<file path="src/rtl/exp5_mostra_sequencia_pkg.sv">
// Shared codes and defaults for the playback unit.
// State codes double as the hexa7seg display value.
package exp5_mostra_sequencia_pkg;

  typedef enum logic [3:0] {
    OCIOSO = 4'h0,
    BUSCA  = 4'h1,
    ACENDE = 4'h2,
    APAGA  = 4'h3,
    FIM    = 4'hF
  } estado_t;

  localparam int ON_PADRAO  = 1000;
  localparam int OFF_PADRAO = 500;

  // Timer width able to hold max(on, off)-1, never narrower than 1 bit.
  function automatic int largura_timer(int on_c, int off_c);
    int m;
    m = (on_c > off_c) ? on_c : off_c;
    return (m > 1) ? $clog2(m) : 1;
  endfunction

endpackage

</file>
<file path="src/rtl/exp5_temporizador.sv">
// Modulo-M up counter: wraps to 0 on the cycle fim is high.
// M is given as the compare value m_fim = M-1.
module exp5_temporizador #(
  parameter int W = 4
) (
  input  logic         clock,
  input  logic         reset,
  input  logic         zera,
  input  logic         conta,
  input  logic [W-1:0] m_fim,
  output logic         fim
);

  logic [W-1:0] valor;

  assign fim = (valor == m_fim);

  // Count while enabled; the wrap re-zeroes for the next phase.
  always_ff @(posedge clock) begin
    if (reset || zera) begin
      valor <= '0;
    end else if (conta) begin
      valor <= fim ? '0 : valor + W'(1);
    end
  end

endmodule

</file>
<file path="src/rtl/exp5_mostra_sequencia.sv">
// Playback of the stored jogada sequence on the LEDs.
// Reads addresses 0..limite, lights each, then pulses pronto.
module exp5_mostra_sequencia
  import exp5_mostra_sequencia_pkg::*;
#(
  parameter int ON_CYCLES  = ON_PADRAO,
  parameter int OFF_CYCLES = OFF_PADRAO,
  parameter int ADDR_W     = 4,
  parameter int DATA_W     = 4
) (
  input  logic              clock,
  input  logic              reset,
  input  logic              iniciar,
  input  logic              abortar,
  input  logic [ADDR_W-1:0] limite,
  input  logic [DATA_W-1:0] mem_dado,
  output logic [ADDR_W-1:0] mem_endereco,
  output logic [DATA_W-1:0] leds,
  output logic              ocupado,
  output logic              pronto,
  output logic [3:0]        db_estado
);

  localparam int TW = largura_timer(ON_CYCLES, OFF_CYCLES);

  estado_t           estado;
  logic [ADDR_W-1:0] lim_reg;
  logic [DATA_W-1:0] led_reg;
  logic              t_zera;
  logic              t_conta;
  logic [TW-1:0]     t_m;
  logic              t_fim;

  // Timer runs only while lit or dark; M follows the phase.
  always_comb begin
    t_zera  = 1'b0;
    t_conta = 1'b0;
    t_m     = TW'(OFF_CYCLES - 1);
    unique case (1'b1)
      (estado == ACENDE): begin
        t_conta = 1'b1;
        t_m     = TW'(ON_CYCLES - 1);
      end
      (estado == APAGA): t_conta = 1'b1;
      default:           t_zera  = 1'b1;
    endcase
  end

  exp5_temporizador #(
    .W(TW)
  ) u_tmr (
    .clock (clock),
    .reset (reset),
    .zera  (t_zera),
    .conta (t_conta),
    .m_fim (t_m),
    .fim   (t_fim)
  );

  // Control FSM with inline address counter.
  // Compare precedes increment, so the address never wraps.
  always_ff @(posedge clock) begin
    if (reset) begin
      estado       <= OCIOSO;
      mem_endereco <= '0;
      lim_reg      <= '0;
      led_reg      <= '0;
    end else if (abortar && estado != OCIOSO) begin
      estado <= OCIOSO;
    end else begin
      unique case (estado)
        OCIOSO: begin
          if (iniciar && !abortar) begin
            lim_reg      <= limite;
            mem_endereco <= '0;
            estado       <= BUSCA;
          end
        end
        BUSCA: begin
          led_reg <= mem_dado;
          estado  <= ACENDE;
        end
        ACENDE: begin
          if (t_fim) estado <= APAGA;
        end
        APAGA: begin
          if (t_fim) begin
            if (mem_endereco == lim_reg) begin
              estado <= FIM;
            end else begin
              mem_endereco <= mem_endereco + ADDR_W'(1);
              estado       <= BUSCA;
            end
          end
        end
        FIM:     estado <= OCIOSO;
        default: estado <= OCIOSO;
      endcase
    end
  end

  // Outputs decoded from registered state only.
  always_comb begin
    leds      = (estado == ACENDE) ? led_reg : '0;
    ocupado   = (estado != OCIOSO);
    pronto    = (estado == FIM);
    db_estado = estado;
  end

endmodule
</file>
<file path="config.mk">
export PLATFORM = asap7
export DESIGN_NAME = exp5_mostra_sequencia
export DESIGN_NICKNAME = d
export VERILOG_FILES = /design/src/rtl/exp5_mostra_sequencia_pkg.sv /design/src/rtl/exp5_temporizador.sv /design/src/rtl/exp5_mostra_sequencia.sv
export SDC_FILE = /design/constraint.sdc
export NUM_CORES = 1
export LEC_CHECK = 0
export ABC_AREA = 1
export BUFFER_PORTS_ARGS = -buffer_cell BUFx2_ASAP7_75t_R
export CORE_MARGIN = 1
export CORE_UTILIZATION = 32
export CORNER = WC
export DETAILED_ROUTE_END_ITERATION = 10
export PLACE_DENSITY_LB_ADDON = 0.2
export SLEW_MARGIN = 15
export SYNTH_ARGS = -nofsm -noshare
export SYNTH_HDL_FRONTEND = slang
export SYNTH_SLANG_ARGS = --single-unit
</file>
<file path="constraint.sdc">
# times in ps, capacitances in fF
create_clock -name clock -period 318 [get_ports clock]
set_input_delay 47.7 -clock clock [delete_from_list [all_inputs] [get_ports clock]]
set_output_delay 47.7 -clock clock [all_outputs]
set_load 2 [all_outputs]
</file>
==> flow_results.org, run 1 <==
** STA
- The count of final max-slew check failures came to 0.
- Sum Neg Setup Slack :: -1590 ps
- Actual transition at the worst max-transition pin :: 134.8 ps
- Final setup slack of the worst path :: -70.61 ps
- Fraction of the cycle the final worst path needs :: 1.222
- Fmax :: 2573 MHz
- Setup Viol. Count Final :: 36
- For the finished layout, the period the worst path requires is 388.6 ps.
- In this run the tightest slew margin relative to its limit is 0.5788.
- Skew final :: 8.805 ps
- The hold violation count in the final report is 0.
- Setup repair after global routing could not meet its margin everywhere.

** Floorplan
- The floorplan has 31 rows.
- The floorplan step set the die height to 10.55 um.
- In this run the count of I/O pins placed on the die edge is 26.
- The total area inside the core boundary comes to 70.96 um2.
- The initial utilization of the core area, before any placement, comes to 0.3300.
- The die is 10.55 um wide.
- The floorplan step defined a die boundary enclosing around 110 um2.

** Worst setup path
- Across all register-to-register paths, the minimum setup slack is -64 ps.
- Data on the critical path is required at its endpoint by 270 ps.
- The startpoint identified for the worst register-to-register timing path is db_estado[0].
- CP max-delay cell :: DFFHQNx1_ASAP7_75t_R
- Setup Crit Path Kind :: reg -> out
- CP max stage delay :: roughly 95 ps
- Endpoint of the worst register-to-register path :: mem_endereco[0]
- STA classifies the critical path startpoint as a flip-flop.
- Cells on worst reg2reg path :: 9
- Together, buffers and inverters on the worst path number 4.
- On the critical path the largest part of the delay comes from buffers and inverters.
- CP Max Fanout :: 4
- The most numerous cell type found on the critical path is BUFx6f_ASAP7_75t_R.
- CP Data Arrival Time :: 341 ps
- CP Cell Sequence :: BUFx6f, NAND2x2, NOR2x2, BUFx6f, INVx5, NOR2x1, BUFx3
- Type of destination of the critical path :: primary output

** Routing
- In this run, the number of DRC markers left after iteration 0 of detailed routing was 17.
- Detailed Routing Iterations Pass 1 :: 4
- Count of antenna-violating nets left after detailed routing :: 0
- Wires add up to 437 um.
- After detailed routing, the number of remaining DRC violations is 0.
- The routed layout has between 1500 and 2000 vias.
- Routed WL per cell :: 1.316 um
- Via density per instance :: 5.199

** Layout
- 0 antenna diodes ended up in the layout.
- The area growth from synthesis to layout is 43.28%.
- Register with the highest flop count :: u_tmr.valor
- Final Non-Filler Cells :: 332
- Of the cells placed in the final design, the portion with a size suffix greater than 1 is 0.5333.
- Final-layout fill cell count :: 360
- Number of nets in the final layout :: 283
- The register with the most flip-flops in the layout has 10 of them.
- Measured on the finished design, the core utilization comes to 0.4728.

** Run status
- The run finished, with violations left.
- The checks that failed: setup timing.

** Job
- Count of max-cap constraint violations :: 0

** CTS
- Insertion delay of the later-clocked pin in the worst-skew pair :: 80 ps
- TritonCTS clock tree :: built
- Clock slew seen by the registers of the worst setup and hold paths :: 75 ps
- The tree is rooted in a BUFx2_ASAP7_75t_R.
- Buffers inserted during clock tree synthesis total 3.
- Number of sinks on the clock net :: 25
- No sink is reached through more buffers than the 2 on the longest clock path.
- H-tree depth :: 1

** Placement
- After detailed placement, the design holds a cell count of 304.
- Port buffer count :: 25
- DP HPWL :: 337.5 um
- At the end of routability-driven placement, the weighted congestion stood at 0.5295.

** Synth
- Mean Syn Cell Area :: about 0.13 um2
- Count of distinct cell types in the synthesized netlist :: 29
- Cell area after technology mapping :: 23.42 um2
- Top FF cell, synth :: DFFHQNx1_ASAP7_75t_R
- Ranking of synthesized cells by area :: DFFHQNx1_ASAP7_75t_R (31%), NOR2x1_ASAP7_75t_R (11%), NAND2x1_ASAP7_75t_R (6.7%), AOI21x1_ASAP7_75t_R (6.5%), OAI21x1_ASAP7_75t_R (5.0%)
- After technology mapping, the gate count stands at 184.
- Fraction of registers with async set/reset :: 0
- Dominant cell by count in the synthesized netlist :: NOR2x1_ASAP7_75t_R
- The share of synthesized area in the top cell type comes to 0.3113.
- In this run, synthesis produced a sequential element count of 25.
- Library cell occupying the most area in the post-synthesis netlist :: DFFHQNx1_ASAP7_75t_R
- Sequential fraction of the synthesis area :: 0.3113
- Yosys Warn Count :: 1
- Ranked by instance count, the synthesized netlist is headed by NOR2x1_ASAP7_75t_R (29), DFFHQNx1_ASAP7_75t_R (25), INVx1_ASAP7_75t_R (19), NAND2x1_ASAP7_75t_R (18), AOI21x1_ASAP7_75t_R (13).
- Synthesized net count :: between 150 and 200

** Global route
- Pin count of the biggest net entering global routing :: 16
- For this run, the total global-route usage over all layers was measured as 0.05170.
- Total global routing overflow :: 0
- The via count of the first global-routing pass is approximately 1700.
- First-pass GRT wire length :: 743 um

** Pwr
- Power comes to a little over 0.3 mW.
- Worst IR drop on VDD :: 3.968 mV
- PwrDens :: 9282 nW/um2
- LEAKAGE :: 519.8 nW

** Min path
- The min-delay analysis places its worst path in the category in -> reg.
- Number of cells traversed by the worst hold path :: 2
- Destination of the worst hold path :: led_reg[0]
- The worst hold path begins at mem_dado[0].
==> cells in the final DEF, fill, tap and decap left out, types with 7 or more instances in the layout <==
master                 n
BUFx3_ASAP7_75t_R     19
OA211x2_ASAP7_75t_R    8
NOR2x1_ASAP7_75t_R    28
XOR2x2_ASAP7_75t_R     7
AOI21x1_ASAP7_75t_R   13
OAI21x1_ASAP7_75t_R   10
BUFx6f_ASAP7_75t_R    20
NAND2x1_ASAP7_75t_R   16
INVx1_ASAP7_75t_R     17
BUFx2_ASAP7_75t_R     58
DFFHQNx1_ASAP7_75t_R  25
==> worst register-to-register path, stage by stage (launching register included) <==
cell and delay, ps:
DFFHQNx1_ASAP7_75t_R 95, BUFx6f_ASAP7_75t_R 36, NAND2x2_ASAP7_75t_R 19, NOR2x2_ASAP7_75t_R 21
BUFx2_ASAP7_75t_R 33, AOI21x1_ASAP7_75t_R 33, NOR2x1_ASAP7_75t_R 32, AOI21x1_ASAP7_75t_R 48
OAI21x1_ASAP7_75t_R 26, AOI21x1_ASAP7_75t_R 21
==> worst max-delay path by stage <==
stage,from,to,slack [ps],cells after the start
global placement,db_estado[0],mem_endereco[1],-33,8
floorplan,db_estado[2],db_estado[1],-30,7
detailed placement,db_estado[2],db_estado[1],-36,8
global route,db_estado[0],leds[1],-84,7
CTS,db_estado[0],leds[1],-72,7
finish,db_estado[0],leds[3],-71,7
==> power by group <==
group / internal (mW) / switching [mW] / total, mW / leakage, nW
Clock: 0.0324 / 0.0254 / 0.0578 / 12.7
Combinational: 0.0820 / 0.0772 / 0.160 / 443
Sequential: 0.0883 / 0.00559 / 0.0939 / 64.4
==> cell type report <==
type	instances	area (um2)	share of cell area
Inverter	27	1.487	0.04433
Multi-Input combinational cell	119	13.60	0.4055
Clock buffer	4	0.6561	0.01956
Tap cell	62	1.808	0.05389
Timing Repair Buffer	95	8.704	0.2595
Sequential cell	25	7.290	0.2173
==> through the flow <==
step                instance area, um2  hold slack (ps)  worst slack, ps
finish                           33.55            4.907           -70.61
global route                     33.55          0.04637           -83.87
CTS                              32.66            2.441           -71.76
detailed placement               29.35            86.18           -35.89
global placement                 29.35            85.59           -32.94
floorplan                        23.50            71.88           -29.79
==> kinds of logic after synthesis <==
family / synth area share
compound gates: 0.1936
xor+xnor: 0.05479
buf+inv: 0.1202
flops: 0.3113
simple gates: 0.3200
==> timing repair <==
action | in CTS | in global routing
endpoints found under the setup margin | 38 | 38
endpoints found under the hold margin | 4 | 6
pin swaps | 20 | 13
hold buffers | 1 | 6
resized for setup | 63 | 7
setup buffers | 15 | 3
gates cloned | 0 | 0
==> layer usage <==
metal / part of all wire / wire length, um / up-vias / GRT usage
M7: 0 / 0 / - / 0
M5: 0.016 / 7 / 0 / 0.01292
M2: 0.46 / 199 / 922 / 0.1211
M1: - / - / 747 / -
M6: 0 / 0 / 0 / 0
M4: 0.064 / 28 / 9 / 0.01899
M3: 0.46 / 202 / 48 / 0.09840
Note: power is estimated with default switching activity, not from simulation.
==> run 2: changes to the inputs <==
- BUFFER_PORTS_ARGS: -buffer_cell BUFx2_ASAP7_75t_R -> unset
- DONT_BUFFER_PORTS: unset -> 1
==> flow_results.org, run 2 (same netlist as run 1, synthesis figures left out) <==
** Global route
- Pin count of the biggest net entering global routing :: 14
- Global routing finished with a remaining overflow of 0.
- Routing usage on M2 :: 0.1143
- M4 usage in global routing :: 0.01679
- For this run, global-route usage on M3 was measured as 0.1063.
- GR peak layer :: M2
- Across every metal layer, demand over resource in global routing totals 0.05155.
- First-pass GRT wire length :: 745 um
- Via count of the first global-routing pass :: 1695

** Layout
- Commonest cells after routing, fill and taps aside :: BUFx2_ASAP7_75t_R (52), DFFHQNx1_ASAP7_75t_R (25), NOR2x1_ASAP7_75t_R (23)
- The register with the most flip-flops in the layout has 10 of them.
- The number of antenna diodes in the final layout is 0.
- Final design utilization :: 0.4471
- Leaving out fill and tap cells, the most frequent cell in the layout is BUFx2_ASAP7_75t_R.
- More flip-flops sit in one register than any other, and that register is u_tmr.valor.
- Compared with the post-synthesis result, the final layout area differs by 35.49%.
- Number of nets in the final layout :: approximately 270
- Ratio of cells with drive above 1 in the final layout :: 0.5238

** Routing
- The routed design uses 218 um of M3 wire.
- The first detailed-routing pass took 2 iterations.
- Count of antenna-violating nets left after detailed routing :: 0
- After the first detailed-routing iteration, the DRC count stood at 29.
- Vias :: 1707
- Dividing the detail-routed wire length by the instance count gives 1.408 um.
- Post-Route WL :: between 400 and 500 um
- Via density per instance :: about 5.4
- Detailed routing placed a total of 33 um of wire on M4.
- For this block, wires on M2 add up to 180 um.
- In the routed design, unresolved DRC markers number 0.

** Min path
- Destination of the worst hold path :: lim_reg[1]
- Number of cells traversed by the worst hold path :: 2
- Beginning of the worst hold path :: limite[1]
- The tightest min-delay check is of the in -> reg type.

** STA
- In the final timing run, aggregate negative setup slack is -881.9 ps.
- Final setup slack of the worst path :: -50.45 ps
- RSZ-0062 raised after global routing :: true
- Subtracting the final worst setup slack from the clock period gives around 370 ps.
- The hold violation count in the final report was 0.
- Setup Viol. Count Final :: 31
- Dividing the final minimum period by the clock period gives 1.159.
- Tightest hold margin :: between 9 and 10 ps
- The count of final max-slew check failures came to 0.
- For the pin with the worst max-slew slack, the measured transition is 93.83 ps.
- Fmax :: 2714 MHz
- Across the routed clock network, the largest skew measured is ~7.4 ps.
- In this run the tightest slew margin relative to its limit is 0.7068.

** Worst setup path
- Required time reported for the critical path endpoint :: 270 ps
- The worst register-to-register path has a setup slack of -42 ps.
- CP Data Arrival Time :: around 320 ps
- The worst register-to-register path begins at db_estado[0].
- Cells on worst reg2reg path :: 8
- In this run the worst path has a maximum fanout of 5.
- Startpoint type of the worst setup path :: flip-flop
- CP max stage delay :: 99 ps
- CP max-delay cell :: DFFHQNx1_ASAP7_75t_R
- The critical path is of the reg -> out type.
- Type of destination of the critical path :: primary output
- The endpoint identified for the worst register-to-register timing path is db_estado[0].
- CP Cell Sequence :: BUFx6f, NAND2x2, NOR2x2, BUFx6f, INVx8, NOR2x2

** Floorplan
- Number of primary I/O pins :: 26
- Area of the die :: 111.4 um2
- The floorplan has 31 rows.
- Core Box Area :: 70.96 um2
- Chip height :: ~11 um
- Die span in x :: 10.55 um
- For this configuration, the core starts out at a cell density of 0.3300.

** CTS
- The clock passes through at most 2 buffers.
- After clock tree synthesis, the clock-pin slew on the worst setup and hold paths is between 60 and 70 ps.
- The tree is rooted in a BUFx2_ASAP7_75t_R.
- TritonCTS clock tree :: built
- CTS built an H-tree with a depth of 1.
- Insertion delay of the later-clocked pin in the worst-skew pair :: ~75 ps
- Number of clock buffers inserted by TritonCTS :: 3
- Number of sinks on the clock net :: 25

** Run status
- The final reports fail on setup timing.
- Result of the run :: complete, but fails checks

** Pwr
- Power spread over the standard cell area amounts to 9649 nW/um2.
- Worst IR drop on VDD :: between 3 and 4 mV
- The share of total power dissipated in combinational logic is 0.585.
- After layout, the design draws a total of approximately 0.3 mW.
- LEAKAGE :: 443.8 nW
- Proportion of power drawn by the clock network :: 0.105
- Int Power :: 0.1933 mW
- Sequential fraction of design power :: 0.310
- Of the total power, the share spent switching nets is 0.3671.
- For this design the total switching power over the nets is around 0.11 mW.

** Placement
- Post-placement worst setup slack :: -35.22 ps
- DP HPWL :: 345.2 um
- GP Congestion :: 0.5225
- In this run the tool buffered the top-level ports with 0 buffer cells.

** Job
- Count of max-cap constraint violations :: 0
## run 2: cell types whose count changed in the layout (fill, tap and decap cells not counted), moves of 5 or more
cell                change
NOR2x2_ASAP7_75t_R      +5
NOR2x1_ASAP7_75t_R      -5
BUFx6f_ASAP7_75t_R      -5
BUFx3_ASAP7_75t_R       -5
BUFx2_ASAP7_75t_R       -6
## run 2: cell type report
class                           instances  area (um2)
Clock buffer                            4      0.2916
Fill cell                             340       39.23
Inverter                               27       1.516
Multi-Input combinational cell        119       13.91
Sequential cell                        25       7.290
Tap cell                               62       1.808
Timing Repair Buffer                   77       6.911
## run 2: timing repair
item                                   CTS  global route
endpoints found under the hold margin   13             0
cloned                                   0             0
hold buffers                            10             0
setup buffers                           15             8
setup endpoints to repair               27            31
pin swaps                               25            13
gates resized for setup                 31            15
## run 2: power by group through the flow
stage	logic [mW]	clock network [mW]	registers [mW]
CTS	0.157	0.0325	0.0950
floorplan	0.0994	0	0.0969
detailed placement	0.124	0	0.0974
finish	0.179	0.0321	0.0949
global route	0.186	0.0347	0.0956
global placement	0.123	0	0.0974
## run 2: per-layer routing
layer / part of all wire / up-vias
M7: 0 / -
M6: 0 / 0
M5: 0.020 / 0
M4: 0.075 / 14
M3: 0.49 / 66
M2: 0.41 / 916
M1: - / 711
## run 2: worst max path at each step
stage                 start               to  slack (ps)  cells past startpoint
4_1_cts        db_estado[0]          leds[1]         -53                      6
3_3_place_gp   db_estado[0]  mem_endereco[3]         -30                      8
2_1_floorplan  db_estado[2]     db_estado[1]         -30                      7
6_report       db_estado[0]          leds[1]         -50                      6
5_1_grt        db_estado[0]          leds[1]         -66                      6
3_5_place_dp   db_estado[0]  mem_endereco[3]         -35                      8
## run 2: worst max-delay path, delay by kind of cell (launching register included)
| kind | cells | cell delay [ps] |
|---|---|---|
| DFF | 1 | 99 |
| and+or+nand+nor | 3 | 59 |
| buffers and inverters | 3 | 87 |
## run 2: stage by stage
stage / cells / area [um2]
global placement: 277 / 27.40
global route: 314 / 31.73
floorplan: 184 / 23.50
CTS: 306 / 30.57
finish: 314 / 31.73
detailed placement: 277 / 27.40
==> run 3: changes to the inputs <==
- PLACE_DENSITY_LB_ADDON: 0.2 -> unset
==> flow_results.org, run 3 (same netlist as run 1, synthesis figures left out) <==
** CTS
- After clock tree synthesis, the clock-pin slew on the worst setup and hold paths is between 70 and 80 ps.
- TritonCTS built the clock tree.
- CTS built an H-tree with a depth of 1.
- Number of sinks on the clock net :: 25
- Number of clock buffers inserted by TritonCTS :: 3
- Master cell of the clock root buffer :: BUFx2_ASAP7_75t_R
- Deepest clock path buffer count :: 2
- At the later pin of the worst-skew pair, clock insertion delay measures 79 ps.

** Floorplan
- Number of primary I/O pins :: 26
- Die span in x :: 10.55 um
- For this configuration, the core starts out at a cell density of 0.3300.
- Site Rows :: 31
- Core Box Area :: 70.96 um2
- From bottom edge to top edge, the die measures 10.55 um.
- Area of the die :: 111.4 um2

** Pwr
- In this run the static leakage power is 470.0 nW.
- Cell internal power was estimated by the tool at approximately 0.22 mW.
- PwrDens :: 10310 nW/um2
- The worst-case IR drop observed on VDD is 3.633 mV.
- In this run the power spent charging and discharging nets is 0.1127 mW.
- Comb pwr share :: 0.542
- Of the total power, registers draw 0.286.
- Proportion of power drawn by the clock network :: 0.171
- The design draws approximately 0.33 mW.
- Sw frac :: 0.3397

** Routing
- The pre-antenna-repair detailed-routing pass consisted of 2 iterations.
- M4 Routed Length :: 20 um
- In this run, the number of DRC markers left after iteration 0 of detailed routing was 11.
- Via density per instance :: 5.279
- Remaining DRCs :: 0
- Summed over all nets, wire length on M3 after detailed routing comes to 214 um.
- Post-Route WL :: 418 um
- Routed WL per cell :: approximately 1.4 um
- After detailed routing, no signal wire sits above M5.
- The detailed router put a total of 170 um of wire on M2.
- Vias :: 1610
- Count of antenna-violating nets left after detailed routing :: 0

** Run status
- The flow ran to the end, but the final reports show violations.
- The final reports fail on setup timing.

** Worst setup path
- Setup Crit Path Kind :: reg -> out
- The worst setup path is captured at a primary output.
- For the worst setup path, the data required time is between 200 and 300 ps.
- Startpoint type of the worst setup path :: flip-flop
- STA puts the critical path data arrival time at approximately 330 ps.
- CP Max Fanout :: 3

** STA
- Final Max Tran Viols :: 0
- Final hold viol count :: 0
- At the pin with the least slew margin, the transition time is 91.76 ps.
- The worst pin sits at a relative slew slack of 0.7133.
- Hold timing on the final database bottoms out at a slack of 4.160 ps.
- Skew final :: 8.193 ps
- Fmax :: between 2000 and 3000 MHz
- Final setup slack of the worst path :: -55.22 ps
- Post-layout min period :: 373.2 ps
- Of the available clock period, the critical path in the final layout requires 1.174.
- RSZ-0062 raised after global routing :: true
- Setup Viol. Count Final :: 33

** Layout
- Area grow syn2layout :: 37.43%
- The top cell types in the final layout, fill and taps aside, are BUFx2_ASAP7_75t_R (42), NOR2x1_ASAP7_75t_R (25), DFFHQNx1_ASAP7_75t_R (25).
- Largest register FFs :: 10
- The library cell used most frequently in the layout, excluding fill and tap cells, is BUFx2_ASAP7_75t_R.
- For this run, the post-layout net count is 256.
- Final-layout fill cell count :: 347
- After routing the design area is ~32 um2.
- Antenna cell count :: 0
- Counting flops per register, the top entry is u_tmr.valor.
- Of the cells placed in the final design, the portion with a size suffix greater than 1 is 0.4897.
- Once layout is complete, the cells apart from fillers number 305.

** Global route
- First-pass GRT wire length :: 706 um
- Pin count of the biggest net entering global routing :: 16
- Total global routing overflow :: 0
- For this run, the total global-route usage over all layers was measured as 0.04880.
- Via count of the first global-routing pass :: 1609

** Placement
- DP HPWL :: 319.7 um
- Port buffer count :: 0
- Placed insts :: 277
- Area of placed instances :: 27.40 um2
- At the end of routability-driven placement, the weighted congestion stood at 0.5318.

** Min path
- The min-delay analysis places its worst path in the category in -> reg.

** Job
- Across the run, the number of max-cap violations was 0.
## run 3: power groups by stage
stage / clock, mW / sequential [mW] / combinational [mW]
final: 0.0568 / 0.0950 / 0.180
after CTS: 0.0570 / 0.0951 / 0.168
after global routing: 0.0589 / 0.0958 / 0.188
after global placement: 0 / 0.0974 / 0.124
after detailed placement: 0 / 0.0974 / 0.124
after floorplan: 0 / 0.0969 / 0.0994
## run 3: metrics by stage
step | setup slack (ps) | TNS, ps | util
final | -55.22 | -1154 | 0.4535
after global routing | -66.61 | -1569 | 0.4535
after detailed placement | -31.15 | -342.8 | 0.3861
after floorplan | -29.79 | -268.9 | -
after CTS | -56.32 | -1220 | 0.4389
after global placement | -26.43 | -322.3 | 0.3861
## run 3: layout make-up
type                            count  area [um2]  share of cell area
Clock buffer                        4      0.6561             0.02039
Inverter                           27       1.531             0.04758
Timing Repair Buffer               68       6.955              0.2161
Sequential cell                    25       7.290              0.2266
Multi-Input combinational cell    119       13.94              0.4332
Tap cell                           62       1.808             0.05618
## run 3: path summary, 6_finish.rpt
path	to	from	slack [ps]	depth (start not counted)
worst max-delay path	pronto	db_estado[0]	-55	5
worst min register to register	u_tmr.valor[8]	u_tmr.valor[8]	99	3
worst max register to register	mem_endereco[3]	db_estado[0]	-51	9
worst min-delay path	lim_reg[3]	limite[3]	4	2
## run 3: worst max-delay path, stage by stage (launching register included)
cell                  delay [ps]
DFFHQNx1_ASAP7_75t_R         100
BUFx6f_ASAP7_75t_R            39
BUFx3_ASAP7_75t_R             30
NOR2x2_ASAP7_75t_R            21
BUFx3_ASAP7_75t_R             29
AND2x4_ASAP7_75t_R            28
## run 3: routing by layer
metal / vias up / track usage
M5: 0 / 0.01102
M3: 55 / 0.1077
M1: 693 / -
M6: 0 / 0
M4: 18 / 0.01387
M7: - / 0
M2: 844 / 0.1016
## run 3: timing repair
| item | 4_1_cts | 5_1_grt |
|---|---|---|
| setup endpoints to repair | 31 | 36 |
| hold buffers | 11 | 0 |
| resized for setup | 44 | 13 |
| pin swaps | 14 | 7 |
| hold endpoints to repair | 13 | 0 |
| setup buffers | 9 | 4 |
